==> src/rtl/pll_seq_pkg.sv <==
// Shared types and helpers for the PLL lock / reset sequencer.
// Holds the sequencer state encoding and the shared-counter width helper.
package pll_seq_pkg;

  typedef enum logic [1:0] {
    WAIT_LOCK = 2'd0,
    INIT      = 2'd1,
    DELAY     = 2'd2,
    RUN       = 2'd3
  } seq_state_t;

  localparam int LOSS_COUNT_W = 8;

  // Width of one counter able to hold the largest of the three cycle limits.
  function automatic int cnt_width(input int a, input int b, input int c);
    int m;
    m = (a > b) ? a : b;
    m = (m > c) ? m : c;
    return $clog2(m + 1);
  endfunction

endpackage

==> src/rtl/lock_synchroniser.sv <==
// Generic multi-flop synchroniser with synchronous clear, for asynchronous
// status inputs such as the PLL lock flag.
module lock_synchroniser #(
  parameter int SYNC_STAGES = 2
) (
  input  logic clock,
  input  logic clear,
  input  logic async_in,
  output logic sync_out
);

  logic [SYNC_STAGES-1:0] chain_r;

  // Shift the asynchronous input through the flop chain.
  always_ff @(posedge clock) begin
    if (clear) begin
      chain_r <= {SYNC_STAGES{1'b0}};
    end else begin
      chain_r <= {chain_r[SYNC_STAGES-2:0], async_in};
    end
  end

  assign sync_out = chain_r[SYNC_STAGES-1];

endmodule

==> src/rtl/pll_lock_reset_sequencer.sv <==
// Qualifies PLL lock and sequences SDRAM-controller then CPU reset release.
// Optional lock-loss statistics counter: define PLL_LOCK_LOSS_COUNTER_EN.
module pll_lock_reset_sequencer
  import pll_seq_pkg::*;
#(
  parameter int SYNC_STAGES         = 2,
  parameter int STABLE_CYCLES       = 1024,
  parameter int CPU_DELAY_CYCLES    = 64,
  parameter int INIT_TIMEOUT_CYCLES = 65535
) (
  input  logic                    clock,
  input  logic                    reset,
  input  logic                    pll_locked,
  input  logic                    sdram_init_done,
  output logic                    sdram_ctrl_reset,
  output logic                    cpu_reset,
  output logic                    init_timeout,
  output logic [LOSS_COUNT_W-1:0] lock_loss_count,
  output logic [1:0]              state_out
);

  localparam int CNT_W = cnt_width(STABLE_CYCLES, CPU_DELAY_CYCLES, INIT_TIMEOUT_CYCLES);
  localparam logic [CNT_W-1:0] STABLE_LAST  = CNT_W'(STABLE_CYCLES - 1);
  localparam logic [CNT_W-1:0] DELAY_LAST   = CNT_W'(CPU_DELAY_CYCLES - 1);
  localparam logic [CNT_W-1:0] TIMEOUT_LAST = CNT_W'(INIT_TIMEOUT_CYCLES - 1);

  logic             lock_s;
  seq_state_t       state_r;
  logic [CNT_W-1:0] count_r;
  logic             sdram_rst_r;
  logic             cpu_rst_r;
  logic             timeout_r;

  lock_synchroniser #(
    .SYNC_STAGES(SYNC_STAGES)
  ) u_lock_sync (
    .clock   (clock),
    .clear   (reset),
    .async_in(pll_locked),
    .sync_out(lock_s)
  );

  // Sequencer FSM: state, shared counter and registered reset outputs.
  always_ff @(posedge clock) begin
    if (reset) begin
      state_r     <= WAIT_LOCK;
      count_r     <= {CNT_W{1'b0}};
      sdram_rst_r <= 1'b1;
      cpu_rst_r   <= 1'b1;
      timeout_r   <= 1'b0;
    end else begin
      case (state_r)
        WAIT_LOCK: begin
          sdram_rst_r <= 1'b1;
          cpu_rst_r   <= 1'b1;
          if (!lock_s) begin
            count_r <= {CNT_W{1'b0}};
          end else if (count_r == STABLE_LAST) begin
            state_r     <= INIT;
            count_r     <= {CNT_W{1'b0}};
            sdram_rst_r <= 1'b0;
          end else begin
            count_r <= count_r + {{(CNT_W-1){1'b0}}, 1'b1};
          end
        end
        INIT: begin
          // Lock loss wins, but a timeout reached on the same cycle is still recorded.
          if (!lock_s) begin
            state_r     <= WAIT_LOCK;
            count_r     <= {CNT_W{1'b0}};
            sdram_rst_r <= 1'b1;
            cpu_rst_r   <= 1'b1;
            if (count_r == TIMEOUT_LAST && !sdram_init_done) begin
              timeout_r <= 1'b1;
            end else begin
              timeout_r <= timeout_r;
            end
          end else if (sdram_init_done) begin
            state_r <= DELAY;
            count_r <= {CNT_W{1'b0}};
          end else if (count_r == TIMEOUT_LAST) begin
            state_r     <= WAIT_LOCK;
            count_r     <= {CNT_W{1'b0}};
            sdram_rst_r <= 1'b1;
            cpu_rst_r   <= 1'b1;
            timeout_r   <= 1'b1;
          end else begin
            count_r <= count_r + {{(CNT_W-1){1'b0}}, 1'b1};
          end
        end
        DELAY: begin
          if (!lock_s) begin
            state_r     <= WAIT_LOCK;
            count_r     <= {CNT_W{1'b0}};
            sdram_rst_r <= 1'b1;
            cpu_rst_r   <= 1'b1;
          end else if (!sdram_init_done) begin
            state_r <= INIT;
            count_r <= {CNT_W{1'b0}};
          end else if (count_r == DELAY_LAST) begin
            state_r   <= RUN;
            count_r   <= {CNT_W{1'b0}};
            cpu_rst_r <= 1'b0;
          end else begin
            count_r <= count_r + {{(CNT_W-1){1'b0}}, 1'b1};
          end
        end
        RUN: begin
          if (!lock_s) begin
            state_r     <= WAIT_LOCK;
            count_r     <= {CNT_W{1'b0}};
            sdram_rst_r <= 1'b1;
            cpu_rst_r   <= 1'b1;
          end else begin
            sdram_rst_r <= 1'b0;
            cpu_rst_r   <= 1'b0;
          end
        end
        default: begin
          state_r     <= WAIT_LOCK;
          count_r     <= {CNT_W{1'b0}};
          sdram_rst_r <= 1'b1;
          cpu_rst_r   <= 1'b1;
        end
      endcase
    end
  end

`ifdef PLL_LOCK_LOSS_COUNTER_EN
  logic                    lock_loss_s;
  logic [LOSS_COUNT_W-1:0] loss_count_r;

  assign lock_loss_s = (state_r != WAIT_LOCK) && !lock_s;

  // Saturating count of lock losses once the sequence has left WAIT_LOCK.
  always_ff @(posedge clock) begin
    if (reset) begin
      loss_count_r <= {LOSS_COUNT_W{1'b0}};
    end else if (lock_loss_s && (loss_count_r != {LOSS_COUNT_W{1'b1}})) begin
      loss_count_r <= loss_count_r + {{(LOSS_COUNT_W-1){1'b0}}, 1'b1};
    end else begin
      loss_count_r <= loss_count_r;
    end
  end

  assign lock_loss_count = loss_count_r;
`else
  assign lock_loss_count = {LOSS_COUNT_W{1'b0}};
`endif

  assign sdram_ctrl_reset = sdram_rst_r;
  assign cpu_reset        = cpu_rst_r;
  assign init_timeout     = timeout_r;
  assign state_out        = state_r;

endmodule
==> config.mk <==
export PLATFORM = ihp-sg13g2
export DESIGN_NAME = pll_lock_reset_sequencer
export DESIGN_NICKNAME = d
export VERILOG_FILES = /design/src/rtl/pll_seq_pkg.sv /design/src/rtl/lock_synchroniser.sv /design/src/rtl/pll_lock_reset_sequencer.sv
export SDC_FILE = /design/constraint.sdc
export NUM_CORES = 1
export LEC_CHECK = 0
export BUFFER_PORTS_ARGS = -buffer_cell sg13g2_buf_4
export CAP_MARGIN = 20
export CELL_PAD_IN_SITES_DETAIL_PLACEMENT = 2
export CELL_PAD_IN_SITES_GLOBAL_PLACEMENT = 2
export CORE_UTILIZATION = 33
export DETAILED_ROUTE_END_ITERATION = 8
export GPL_TIMING_DRIVEN = 0
export PLACE_DENSITY = 0.71
export SLEW_MARGIN = 20
export SYNTH_ARGS = -nofsm -noshare
export SYNTH_HDL_FRONTEND = slang
export SYNTH_SLANG_ARGS = --single-unit
export TNS_END_PERCENT = 10
==> constraint.sdc <==
create_clock -name clock -period 1.3 [get_ports clock]
set_input_delay 0.195 -clock clock [delete_from_list [all_inputs] [get_ports clock]]
set_output_delay 0.195 -clock clock [all_outputs]
set_load 0.05 [all_outputs]
=== After elaboration in Yosys (flattened, before gate mapping) ===
Cells that the tools add are included.

* Register bits: 23
* Input bits: 4
* Output and inout bits: 13
* Word-level logic and storage cells: 67

* $add $sub $neg: 1
* Equal/unequal tests: 18
* Multiplexer cells: 34
* Reduce and logical (&&, ||, !) cells: 8

{| class="wikitable"
|+ Operators with widths
! operator !! count
|-
| $mux W16 || 9
|-
| $pmux W16 S4 || 1
|-
| $mux W2 || 9
|-
| $add A16 B1 Y16 const B || 1
|-
| $eq A16 B10 Y1 const B || 1
|-
| $eq A16 B16 Y1 const B || 1
|-
| $eq A16 B6 Y1 const B || 1
|-
| $mux W1 || 12
|-
| $ne A3 B3 Y1 const B || 4
|-
| $ne A2 B2 Y1 const B || 5
|-
| $ne A4 B4 Y1 const B || 2
|-
| $pmux W1 S4 || 2
|-
| $pmux W2 S4 || 1
|-
| $reduce_and A4 Y1 || 2
|-
| $reduce_and A5 Y1 || 1
|-
| $eq A2 B2 Y1 const B || 2
|-
| $reduce_and A3 Y1 || 1
|-
| $eq A2 B1 Y1 const B || 1
|-
| $logic_not A2 Y1 || 1
|-
| $ne A2 B1 Y1 const B || 1
|-
| $reduce_bool A2 Y1 || 1
|-
| $logic_and A1 B1 Y1 || 1
|-
| $logic_not A1 Y1 || 1
|}

=== Logic depth before layout (Yosys ltp) ===
Gate-level depths: netlist (run 1).

* Depth in word-level cells: 5
* Mapped depth: 7
* Gate-level depth less buffers: 5

=== Cells and area by module ===
From an unflattened synthesis (run 1), not the netlist that was laid out.

* Cells, all modules: 164
* Area, all modules: 2467.6 µm²

{| class="wikitable"
|+ Modules (own cells, without submodules)
! module !! instances !! cells each !! area an instance (µm²) !! seq. area each (µm²)
|-
| pll_lock_reset_sequencer || 1 || 159 || 2344.2 || 1028.8
|-
| lock_synchroniser || 1 || 5 || 123.4 || 98.0
|}

=== Worst setup path after synthesis (run 1) ===
Ideal clock, no wire load.

* Path type: register to register
* Start point: register state_r[1], in the netlist state_out[1]
* End point: register count_r[15]
* Setup time: 121 ps
* Data arrival time: 1071 ps
* Data required time: 1179 ps
* Setup slack: 107 ps
* Cell stages (with the launch flop): 7
* Buffers on the path: 1
* Period minus slack after synthesis: 1193 ps
* Path through: dfrbpq_1 -> buf_2 -> and3_1 -> nor3_2 -> nand4_1 -> xor2_1 -> nor2_1

* Longest elaborated chain between the ends: 2
* Elaborated cells between the ends (all ways): 6
* Those cells by class: 4 x eq/ne; 1 x mux; 1 x reduce/logical

{| class="wikitable"
|+ Ends and longest elaborated chain
! what !! RTL line !! text
|-
| start: declaration || pll_lock_reset_sequencer.sv:28 || <nowiki>seq_state_t state_r;</nowiki>
|-
| start signal: assignment || pll_lock_reset_sequencer.sv:46 || <nowiki>state_r <= WAIT_LOCK;</nowiki>
|-
| start signal: assignment || pll_lock_reset_sequencer.sv:59 || <nowiki>state_r <= INIT;</nowiki>
|-
| start signal: assignment || pll_lock_reset_sequencer.sv:69 || <nowiki>state_r <= WAIT_LOCK;</nowiki>
|-
| $eq A2 B2 Y1, or another cell as far along || pll_lock_reset_sequencer.sv:52 || <nowiki>case (state_r)</nowiki>
|-
| $pmux W16 S4 or $ne A2 B2 Y1 (tied branches) || -- ||
|-
| end signal: assignment || pll_lock_reset_sequencer.sv:57 || <nowiki>count_r <= {CNT_W{1'b0}};</nowiki>
|-
| end signal: assignment || pll_lock_reset_sequencer.sv:60 || <nowiki>count_r <= {CNT_W{1'b0}};</nowiki>
|-
| end signal: assignment || pll_lock_reset_sequencer.sv:63 || <nowiki>count_r <= count_r + {{(CNT_W-1){1'b0}}, 1'b1};</nowiki>
|-
| end: declaration || pll_lock_reset_sequencer.sv:29 || <nowiki>logic [CNT_W-1:0] count_r;</nowiki>
|}

Several ways; a longest one is shown, not always the timed one.
A chain may end at the register's enable or synchronous reset.

=== Final worst setup path (run 1) ===
* Start point: register count_r[3]
* End point: register sdram_rst_r, in the netlist sdram_ctrl_reset

* Longest elaborated chain between the ends: 4
* Elaborated cells between the ends (all ways): 7
* Those cells by class: 3 x eq/ne; 3 x mux; 1 x reduce/logical

{| class="wikitable"
|+ Ends and longest elaborated chain
! what !! RTL line !! text
|-
| start signal: assignment || pll_lock_reset_sequencer.sv:47 || <nowiki>count_r <= {CNT_W{1'b0}};</nowiki>
|-
| start signal: assignment || pll_lock_reset_sequencer.sv:57 ||
|-
| start signal: assignment || pll_lock_reset_sequencer.sv:60 ||
|-
| $eq A16 B10 Y1 || pll_lock_reset_sequencer.sv:58 || <nowiki>end else if (count_r == STABLE_LAST) begin</nowiki>
|-
| $mux W1 || pll_lock_reset_sequencer.sv:58 ||
|-
| $mux W1 || pll_lock_reset_sequencer.sv:56 || <nowiki>if (!lock_s) begin</nowiki>
|-
| $pmux W1 S4 || pll_lock_reset_sequencer.sv:52 ||
|-
| end signal: assignment || pll_lock_reset_sequencer.sv:48 || <nowiki>sdram_rst_r <= 1'b1;</nowiki>
|-
| end signal: assignment || pll_lock_reset_sequencer.sv:54 || <nowiki>sdram_rst_r <= 1'b1;</nowiki>
|-
| end signal: assignment || pll_lock_reset_sequencer.sv:61 || <nowiki>sdram_rst_r <= 1'b0;</nowiki>
|-
| end: declaration || pll_lock_reset_sequencer.sv:30 || <nowiki>logic sdram_rst_r;</nowiki>
|}

Several ways; a longest one is shown, not always the timed one.

==> flow_summary.toml, run 1 <==
[floorplan]
start_util_pct = 33.9
rows = 23
dieArea_mm2 = 0.0153
die_y_um = 124
tapcell.inserted = 0
dieWidth_um = 124
ios = 17
core_mm2 = 0.00768

[critical_path]
path_depth = 7
path_delay_family = "simple AND/OR/NAND/NOR gates"
slowest_delay_ns = 0.21
path_max_fanout = 5
rr_startpoint = "count_r[3]"
worst-r2r-cell-count = 7
path_cells = "nand4_1 > buf_4 > nor4_2 > buf_2 > nand3_1 > nand3_1 > and3_1"
critPathSlowestCell = "dfrbpq_2"
r2r_setup_slack_ns = 0.03
critPathBufInv = 2
cp-end-kind = "register"
start_kind = "register"
crit_path_frequent_cell = "nand3_1"
arrival_ns = 1.34
crit_type = "reg2reg"
critPathLaunch = "count_r[3]"
required_ns = 1.38
cp-endpoint = "sdram_ctrl_reset"
reg2reg_to = "sdram_ctrl_reset"

[timing]
finalHoldViolCount = 0
worstMarginPinSlew_ns = 0.291
worst_slew_margin_rel_pct = 88.4
fmax_ghz = 0.789
worst_slack_ns = 0.0331
period_minus_slack_ns = 1.27
rsz0062_at_grt = "true"
fin_worst_skew_ns = 0.00500
finalSetupViolCount = 0
drv_slew = 0
drv_fanout = 0
final.period_utilization_pct = 97.5
finalSetupTns_ns = 0

[layout]
fin_cells = 243
antenna_cells = 0
register_area_mm2 = 0.00114
fin_area_mm2 = 0.00331
fillers = 533
nets = 248
drive_gt1_share_pct = 19.3
multi_input_area_mm2 = 0.00136
synthToLayoutAreaGrowth_pct = 27.3

[global_routing]
gr-usage-all-layers_pct = 5.56
grt_pass1_vias = 1512
globalRouteOverflowTotal = 0
antenna_found_initial = 0
grt_start_max_net_pins = 9
grt_first_pass_wirelength_um = 9740

[run_status]
status = "finished clean"

[power_and_ir_drop]
power_mw = 1.33
p_leak_nw = 277
p_per_area_mw_per_mm2 = 402
max-vdd-ir-drop_mv = 2.83

[synthesis]
synth_top_area_share_pct = 43.3
syn_area_per_cell_um2 = 14.7
ys_types = 30
synth-seq-cells = 23
synth_ff_type = "dfrbpq_1"
synth_common_cells = "dfrbpq_1 (23), nor2_1 (20), nand2_1 (13)"
netlist_area_mm2 = 0.00260
synth.most_common_cell = "dfrbpq_1"
syn_inst = 177
seq_area_frac_synth_pct = 43.3
yosysTopAreaCell = "dfrbpq_1"
synth.area.top_cells = "dfrbpq_1 (43%), nor2_1 (5.6%), xor2_1 (4.5%)"
yosys_warnings = 1

[place]
place_ws_ns = -0.282
post-place-cells = 218
dpl.hpwl_um = 4510
place_area_mm2 = 0.00295
gp_congestion = 0.502
io_buffers = 7

[clock_tree]
cts_inserted_buffers = 5
clock-sinks = 23
clk_pin_slew_worst_paths_ns = 0.05
insertion_delay_ns = 0.19
cts_max_level = 2
cts_root_buf = "buf_4"
cts_tree = "done"
clock_path_buffers = 2

[detailed_routing]
drc_errors = 0
drt_iter0_markers = 64
dr.pass1.iters = 4
dr_wl_metal3_um = 2580
metal2_length_um = 3350
wire_per_inst_um = 24.9
ant_nets = 0
drt_wl_total_um = 6060
via_per_inst = 5.67
dr_total_vias = 1377
wl_metal4_um = 126

[flow_run]
drv_cap = 0

[worst_hold_path]
hold_class = "in2reg"
how the worst min path moves through the flow:
stage                            from                      to  slack, ns  depth (start not counted)
5_1_grt                    pll_locked  u_lock_sync.chain_r[0]       0.15                          2
6_report                   pll_locked  u_lock_sync.chain_r[0]       0.16                          2
4_1_cts                    pll_locked  u_lock_sync.chain_r[0]       0.15                          2
3_5_place_dp   u_lock_sync.chain_r[0]  u_lock_sync.chain_r[1]       0.25                          1
3_3_place_gp   u_lock_sync.chain_r[0]  u_lock_sync.chain_r[1]       0.25                          1
2_1_floorplan  u_lock_sync.chain_r[0]  u_lock_sync.chain_r[1]       0.25                          1
final cells by class:
| class | count | share of cell area, % |
|---|---|---|
| buffer | 14 | 3.56 |
| clock buffer | 5 | 2.19 |
| clock inverter | 1 | 0.164 |
| inverter | 8 | 1.31 |
| multi-input combinational | 130 | 40.9 |
| sequential | 23 | 34.3 |
| tie | 31 | 6.79 |
| timing repair buffer | 31 | 10.7 |
per-stage QoR:
step / util (%) / hold slack, ns
2_1_floorplan: - / 0.246
3_3_place_gp: 37.9 / 0.249
3_5_place_dp: 38.4 / 0.252
4_1_cts: 40.4 / 0.150
5_1_grt: 43.1 / 0.147
6_report: 43.1 / 0.156
flip-flops by register name, summed over array words and instances, names as in the netlist:
name                 cells
u_lock_sync.chain_r      2
state_out                2
sdram_ctrl_reset         1
cpu_reset                1
count_r                 16
init_timeout             1
timing repair:
item	CTS	global route
resized for setup	7	20
setup buffers	7	12
hold buffers	0	0
setup endpoints to repair	12	18
hold endpoints to repair	0	0
pin swaps	8	10
logic make-up (layout without fill, tap and decap cells):
logic type      Yosys count  count (layout)  share of synthesized area, %
simple gates             97              97                          35.1
flops                    23              23                          43.3
compound gates           22              22                          8.72
buf+inv                  22              59                          6.21
xor+xnor                 11              11                          6.14
other cells               2              31                         0.558
metal layers:
metal,global-route usage (%),share of wire [%],up-vias
Metal4,0.0923,2.1,0
Metal2,14.6,55,633
Metal3,8.39,43,18
Metal1,-,-,726
Metal5,0,0,-
power breakdown:
group	switching (mW)	internal, mW	total (mW)
Clock	0.159	0.144	0.304
Combinational	0.0547	0.0196	0.0743
Sequential	0.00196	0.951	0.953
Total	0.216	1.11	1.33
placed cells by master (no fill, tap or decap), drive strengths merged, types with 9 or more instances in the layout:
master	instances
a21oi	10
buf	50
dfrbpq	23
inv	9
nand2	13
nand3	10
nor2	21
nor3	13
tiehi	23
Power figures use the tool's default switching activity.
==> inputs of run 2 (changes only) <==
--- a/config.mk
+++ b/config.mk
@@ -13,6 +13,7 @@
 export DETAILED_ROUTE_END_ITERATION = 8
 export GPL_TIMING_DRIVEN = 0
 export PLACE_DENSITY = 0.71
+export RECOVER_POWER = 100
 export SLEW_MARGIN = 20
 export SYNTH_ARGS = -nofsm -noshare
 export SYNTH_HDL_FRONTEND = slang
==> run 2 against run 1 <==
  * Register-to-register slack hardly changed
  * Critical path type unchanged
  * Clock power hardly changed
  * Maximum frequency is 0.15% higher
  * Largest cell class unchanged
  * Critical endpoint unchanged
  * Flip-flop and latch count stayed put
  * Combinational power hardly changed
  * Die area stayed put
==> flow_summary.toml, run 2 (synthesized netlist as in run 1, its figures left out) <==
[layout]
largest_register = "count_r"
largest_reg_flops = 16
fin_area_mm2 = 0.00328
fillers = 537
antenna_cells = 0
final_cell_mix = "buf_1 (30), tiehi (23), dfrbpq_1 (17), nor2_1 (15), nand2_1 (12)"
synthToLayoutAreaGrowth_pct = 25.9
final_common_cell = "buf_1"
nets = 248
drive_gt1_share_pct = 17.3

[critical_path]
start_kind = "register"
required_ns = 1.38
worst-r2r-cell-count = 7
path_max_fanout = 5
r2r_setup_slack_ns = 0.03
critPathBufInv = 2
crit_type = "reg2reg"
cp-end-kind = "register"
path_delay_family = "simple AND/OR/NAND/NOR gates"
rr_startpoint = "count_r[3]"
reg2reg_to = "sdram_ctrl_reset"
critPathSlowestCell = "dfrbpq_2"
crit_path_frequent_cell = "nand3_1"
slowest_delay_ns = 0.21
path_cells = "nand4_1 > buf_4 > nor4_2 > buf_2 > nand3_1 > nand3_1 > and3_1"
arrival_ns = 1.34

[timing]
worstMarginPinSlew_ns = 0.290
finalSetupTns_ns = 0
hold_slack_ns = 0.156
period_minus_slack_ns = 1.27
fin_worst_skew_ns = 0.00500
fmax_ghz = 0.791
finalSetupViolCount = 0
drv_fanout = 0
worst_slack_ns = 0.0350
rsz0062_at_grt = "true"
drv_slew = 0
worst_slew_margin_rel_pct = 88.4
finalHoldViolCount = 0
final.period_utilization_pct = 97.3

[floorplan]
ios = 17
dieArea_mm2 = 0.0153
dieWidth_um = 124
tapcell.inserted = 0
core_mm2 = 0.00768
rows = 23
start_util_pct = 33.9
die_y_um = 124

[detailed_routing]
dr.pass1.iters = 4
drt_wl_total_um = 6070
ant_nets = 0
drt_iter0_markers = 55
drc_errors = 0
wire_per_inst_um = 25.0
via_per_inst = 5.65
dr_total_vias = 1373

[global_routing]
grt_pass1_vias = 1512
globalRouteOverflowTotal = 0
grt_first_pass_wirelength_um = 9740
grt_start_max_net_pins = 9
antenna_found_initial = 0
gr-usage-all-layers_pct = 5.56

[power_and_ir_drop]
p_per_area_mw_per_mm2 = 406
seqPwrFrac_pct = 71.6
netSwitchingFraction_pct = 16.2
power_frac_comb_pct = 5.6
p_switching_uw = 215
power.internal_mw = 1.11
max-vdd-ir-drop_mv = 2.83
clkPwrFrac_pct = 22.8
p_leak_nw = 278

[clock_tree]
cts_inserted_buffers = 5
cts_tree = "done"
cts_max_level = 2
cts_root_buf = "buf_4"
clk_pin_slew_worst_paths_ns = 0.05
clock_path_buffers = 2
clock-sinks = 23
insertion_delay_ns = 0.19

[flow_run]
drv_cap = 0

[run_status]
status = "finished clean"

[worst_hold_path]
min_from = "pll_locked"
whs_endpoint = "u_lock_sync.chain_r[0]"
hold_class = "in2reg"
holdPathStages = 2

[place]
place_ws_ns = -0.282
dpl.hpwl_um = 4510
place_area_mm2 = 0.00295
gp_congestion = 0.502
io_buffers = 7
[run 2: area by class of cell]
| cell class | count | area (um2) | share of cell area, % |
|---|---|---|---|
| sequential | 23 | 1140 | 34.7 |
| clock inverter | 1 | 5.44 | 0.166 |
| clock buffer | 5 | 72.6 | 2.21 |
| tie | 31 | 225 | 6.87 |
| inverter | 8 | 43.5 | 1.33 |
| multi-input combinational | 130 | 1360 | 41.4 |
| buffer | 14 | 118 | 3.60 |
| timing repair buffer | 31 | 319 | 9.75 |
[run 2: worst max-delay path by stage]
| stage | startpoint | end | slack, ns | depth (start not counted) |
|---|---|---|---|---|
| 2_1_floorplan | state_out[1] | count_r[15] | 0.11 | 6 |
| 3_3_place_gp | count_r[6] | count_r[15] | -0.05 | 6 |
| 3_5_place_dp | count_r[6] | count_r[1] | -0.28 | 7 |
| 4_1_cts | state_out[1] | count_r[15] | 0.0009 | 7 |
| 5_1_grt | count_r[3] | sdram_ctrl_reset | -0.05 | 7 |
| 6_report | count_r[3] | sdram_ctrl_reset | 0.03 | 7 |
[run 2: what timing repair did]
item,4_1_cts,5_1_grt
pin swaps,8,10
setup buffers,7,12
hold buffers,0,0
resized for setup,7,20
endpoints found under the setup margin,12,18
[run 2: per-layer routing]
metal	GRT usage, %	vias to the layer above	part of all wire (%)	routed length, um
Metal3	8.39	19	42	2570
Metal4	0.0923	0	2.6	158
Metal1	-	725	-	-
Metal2	14.6	629	55	3330
Metal5	0	-	0	0
[run 2: power groups by stage]
stage | Clock [mW] | Sequential [mW] | Combinational, mW
after CTS | 0.319 | 0.951 | 0.0670
final | 0.303 | 0.953 | 0.0742
after floorplan | 0 | 0.965 | 0.0519
after global placement | 0 | 0.966 | 0.0624
after detailed placement | 0 | 0.964 | 0.0662
after global routing | 0.346 | 0.951 | 0.0831
[run 2: worst reg2reg max path, delay by kind of cell (launching register included)]
kind / cells / stage delay, ns
buffers and inverters: 2 / 0.26
DFF: 1 / 0.21
and+or+nand+nor: 5 / 0.68
[run 2: through the flow]
stage	total power, mW	util [%]	std cells
5_1_grt	1.38	42.7	243
3_5_place_dp	1.03	38.4	218
4_1_cts	1.34	40.4	231
6_report	1.33	42.7	243
3_3_place_gp	1.03	37.9	213
2_1_floorplan	1.02	-	206
==> inputs of run 3 (changes only) <==
--- a/config.mk
+++ b/config.mk
@@ -12,10 +12,11 @@
 export CORE_UTILIZATION = 33
 export DETAILED_ROUTE_END_ITERATION = 8
 export GPL_TIMING_DRIVEN = 0
-export PLACE_DENSITY = 0.71
+export PLACE_DENSITY = 0.74
 export RECOVER_POWER = 100
 export SLEW_MARGIN = 20
 export SYNTH_ARGS = -nofsm -noshare
 export SYNTH_HDL_FRONTEND = slang
+export SYNTH_HIERARCHICAL = 1
 export SYNTH_SLANG_ARGS = --single-unit
 export TNS_END_PERCENT = 10
==> constraint.sdc (replaced) <==
create_clock -name clock -period 1 [get_ports clock]
set_input_delay 0.15 -clock clock [delete_from_list [all_inputs] [get_ports clock]]
set_output_delay 0.15 -clock clock [all_outputs]
set_load 0.05 [all_outputs]
==> run 3 against run 2 <==
  * The run now ends with setup timing unresolved
  * Clock skew shrank 0.0020 ns
  * Utilization grew 3.5 points
  * Combinational power grew 22%
  * Cell area grew 0.72%
==> flow_summary.toml, run 3 <==
[place]
gp_congestion = 0.487
io_buffers = 8
dpl.hpwl_um = 4110
post-place-cells = 204
place_ws_ns = -0.584

[layout]
nets = 245
largest_register = "count_r"
multi_input_area_mm2 = 0.00125
largest_reg_flops = 16
final_common_cell = "buf_1"
synthToLayoutAreaGrowth_pct = 33.7
fillers = 497
register_area_mm2 = 0.00116
antenna_cells = 0
fin_cells = 242
final_cell_mix = "buf_1 (41), tiehi (23), nor2_1 (18), dfrbpq_2 (16), nand2_1 (13)"
drive_gt1_share_pct = 21.5

[timing]
finalSetupViolCount = 20
rsz0062_at_grt = "true"
drv_slew = 0
fin_worst_skew_ns = 0.00299
fmax_ghz = 0.885
finalHoldViolCount = 0
period_minus_slack_ns = 1.13
worst_slack_ns = -0.129
worstMarginPinSlew_ns = 0.218
final.period_utilization_pct = 113
drv_fanout = 0
worst_slew_margin_rel_pct = 91.3
finalSetupTns_ns = -1.99

[worst_hold_path]
min_from = "pll_locked"
hold_class = "in2reg"

[clock_tree]
cts_max_level = 2
ctsHoldBuffers = 0
clock_path_buffers = 2
clk_pin_slew_worst_paths_ns = 0.05
insertion_delay_ns = 0.20
cts_inserted_buffers = 5
cts_tree = "done"
cts_root_buf = "buf_4"
clock-sinks = 23

[global_routing]
gr-usage-all-layers_pct = 5.66
antenna_found_initial = 0
grt_start_max_net_pins = 9
grt_first_pass_wirelength_um = 9070
grt_pass1_vias = 1410
globalRouteOverflowTotal = 0

[synthesis]
ys_types = 30
seq_area_frac_synth_pct = 45.7
synth-seq-cells = 23
yosysTopAreaCell = "dfrbpq_1"
synth_common_cells = "dfrbpq_1 (23), nor2_1 (21), nand2_1 (14)"
synth.area.top_cells = "dfrbpq_1 (46%), nor2_1 (6.2%), xor2_1 (4.7%)"
netlist_area_mm2 = 0.00247
synth_top_area_share_pct = 45.7
syn_area_per_cell_um2 = 15.0
synth.most_common_cell = "dfrbpq_1"
synth_ff_type = "dfrbpq_1"
syn_inst = 164
yosys_warnings = 4

[critical_path]
required_ns = 1.08
crit_type = "reg2reg"
arrival_ns = 1.21
cp-end-kind = "register"
rr_startpoint = "count_r[0]"
path_max_fanout = 5
start_kind = "register"
critPathLaunch = "count_r[0]"

[floorplan]
dieArea_mm2 = 0.0148
tapcell.inserted = 0
die_y_um = 121
dieWidth_um = 121
start_util_pct = 34.5
ios = 17
core_mm2 = 0.00715
rows = 22

[detailed_routing]
dr_total_vias = 1315
drc_errors = 0
dr.pass1.iters = 4
wire_per_inst_um = 23.9
via_per_inst = 5.43
drt_wl_total_um = 5790
ant_nets = 0
drt_iter0_markers = 85

[power_and_ir_drop]
p_per_area_mw_per_mm2 = 536
max-vdd-ir-drop_mv = 6.95
p_leak_nw = 244

[run_status]
status = "finished, violations left"
violations = "setup timing"

[flow_run]
drv_cap = 0
[run 3: cell types whose count changed after synthesis, sizes merged, moves of 3 or more]
cell,previous run,this run
a21oi,10,5
nor3,13,9
nand4,8,5
nor4,6,3
xnor2,3,6
[run 3: worst paths after layout]
kind                                          endpoint  slack, ns  cells after the start
worst min register to register  u_lock_sync/chain_r[1]       0.28                      1
worst min-delay path            u_lock_sync/chain_r[0]       0.12                      2
worst max register to register             count_r[14]      -0.13                      6
worst max-delay path                       count_r[14]      -0.13                      6
[run 3: cell families (layout without fill, tap and decap cells)]
logic type	count (synthesis)	in the layout	synth area share [%]
and+or+nand+nor	87	87	32.2
DFF	23	23	45.7
AOI/OAI and AO/OA	19	19	7.94
buffers and inverters	18	68	5.07
xor gates and xnor gates	14	14	8.24
other	3	31	0.882
[run 3: final cells by class]
cell class / instances / area share (%)
clock inverter: 1 / 0.165
buffer: 11 / 3.46
tie: 31 / 6.82
clock buffer: 7 / 2.64
timing repair buffer: 43 / 12.9
sequential: 23 / 35.0
inverter: 6 / 1.04
multi-input combinational: 120 / 37.9
[run 3: critical path, cell delays in order (launching register included)]
cell      delay (ns)
dfrbpq_2        0.21
nand4_1         0.12
buf_4           0.12
nor4_2          0.20
nand3_1         0.16
xor2_1          0.14
nor2_1          0.06
[run 3: where the power goes]
group	internal, mW	switching [mW]
Sequential	1.24	0.00373
Combinational	0.0254	0.0651
Clock	0.210	0.228
Total	1.47	0.297
[run 3: layer usage]
metal / GRT usage, % / vias up / wire [um]
Metal1: - / 691 / -
Metal2: 14.5 / 606 / 3310
Metal3: 8.76 / 18 / 2390
Metal4: 0 / 0 / 78
Metal5: 0 / - / 0
[run 3: repair_timing]
action | in CTS | in global routing
setup buffers | 22 | 9
resized for setup | 29 | 12
pin swaps | 14 | 9
setup endpoints to repair | 20 | 20
gates cloned | 0 | 0
[run 3: through the flow]
step / utilization, % / power, mW / hold slack, ns / instance area, um2
floorplan: - / 1.31 / 0.203 / 2700
global placement: 39.4 / 1.33 / 0.249 / 2810
detailed placement: 39.8 / 1.33 / 0.270 / 2840
CTS: 44.9 / 1.78 / 0.114 / 3210
global route: 46.2 / 1.85 / 0.101 / 3300
finish: 46.2 / 1.77 / 0.116 / 3300
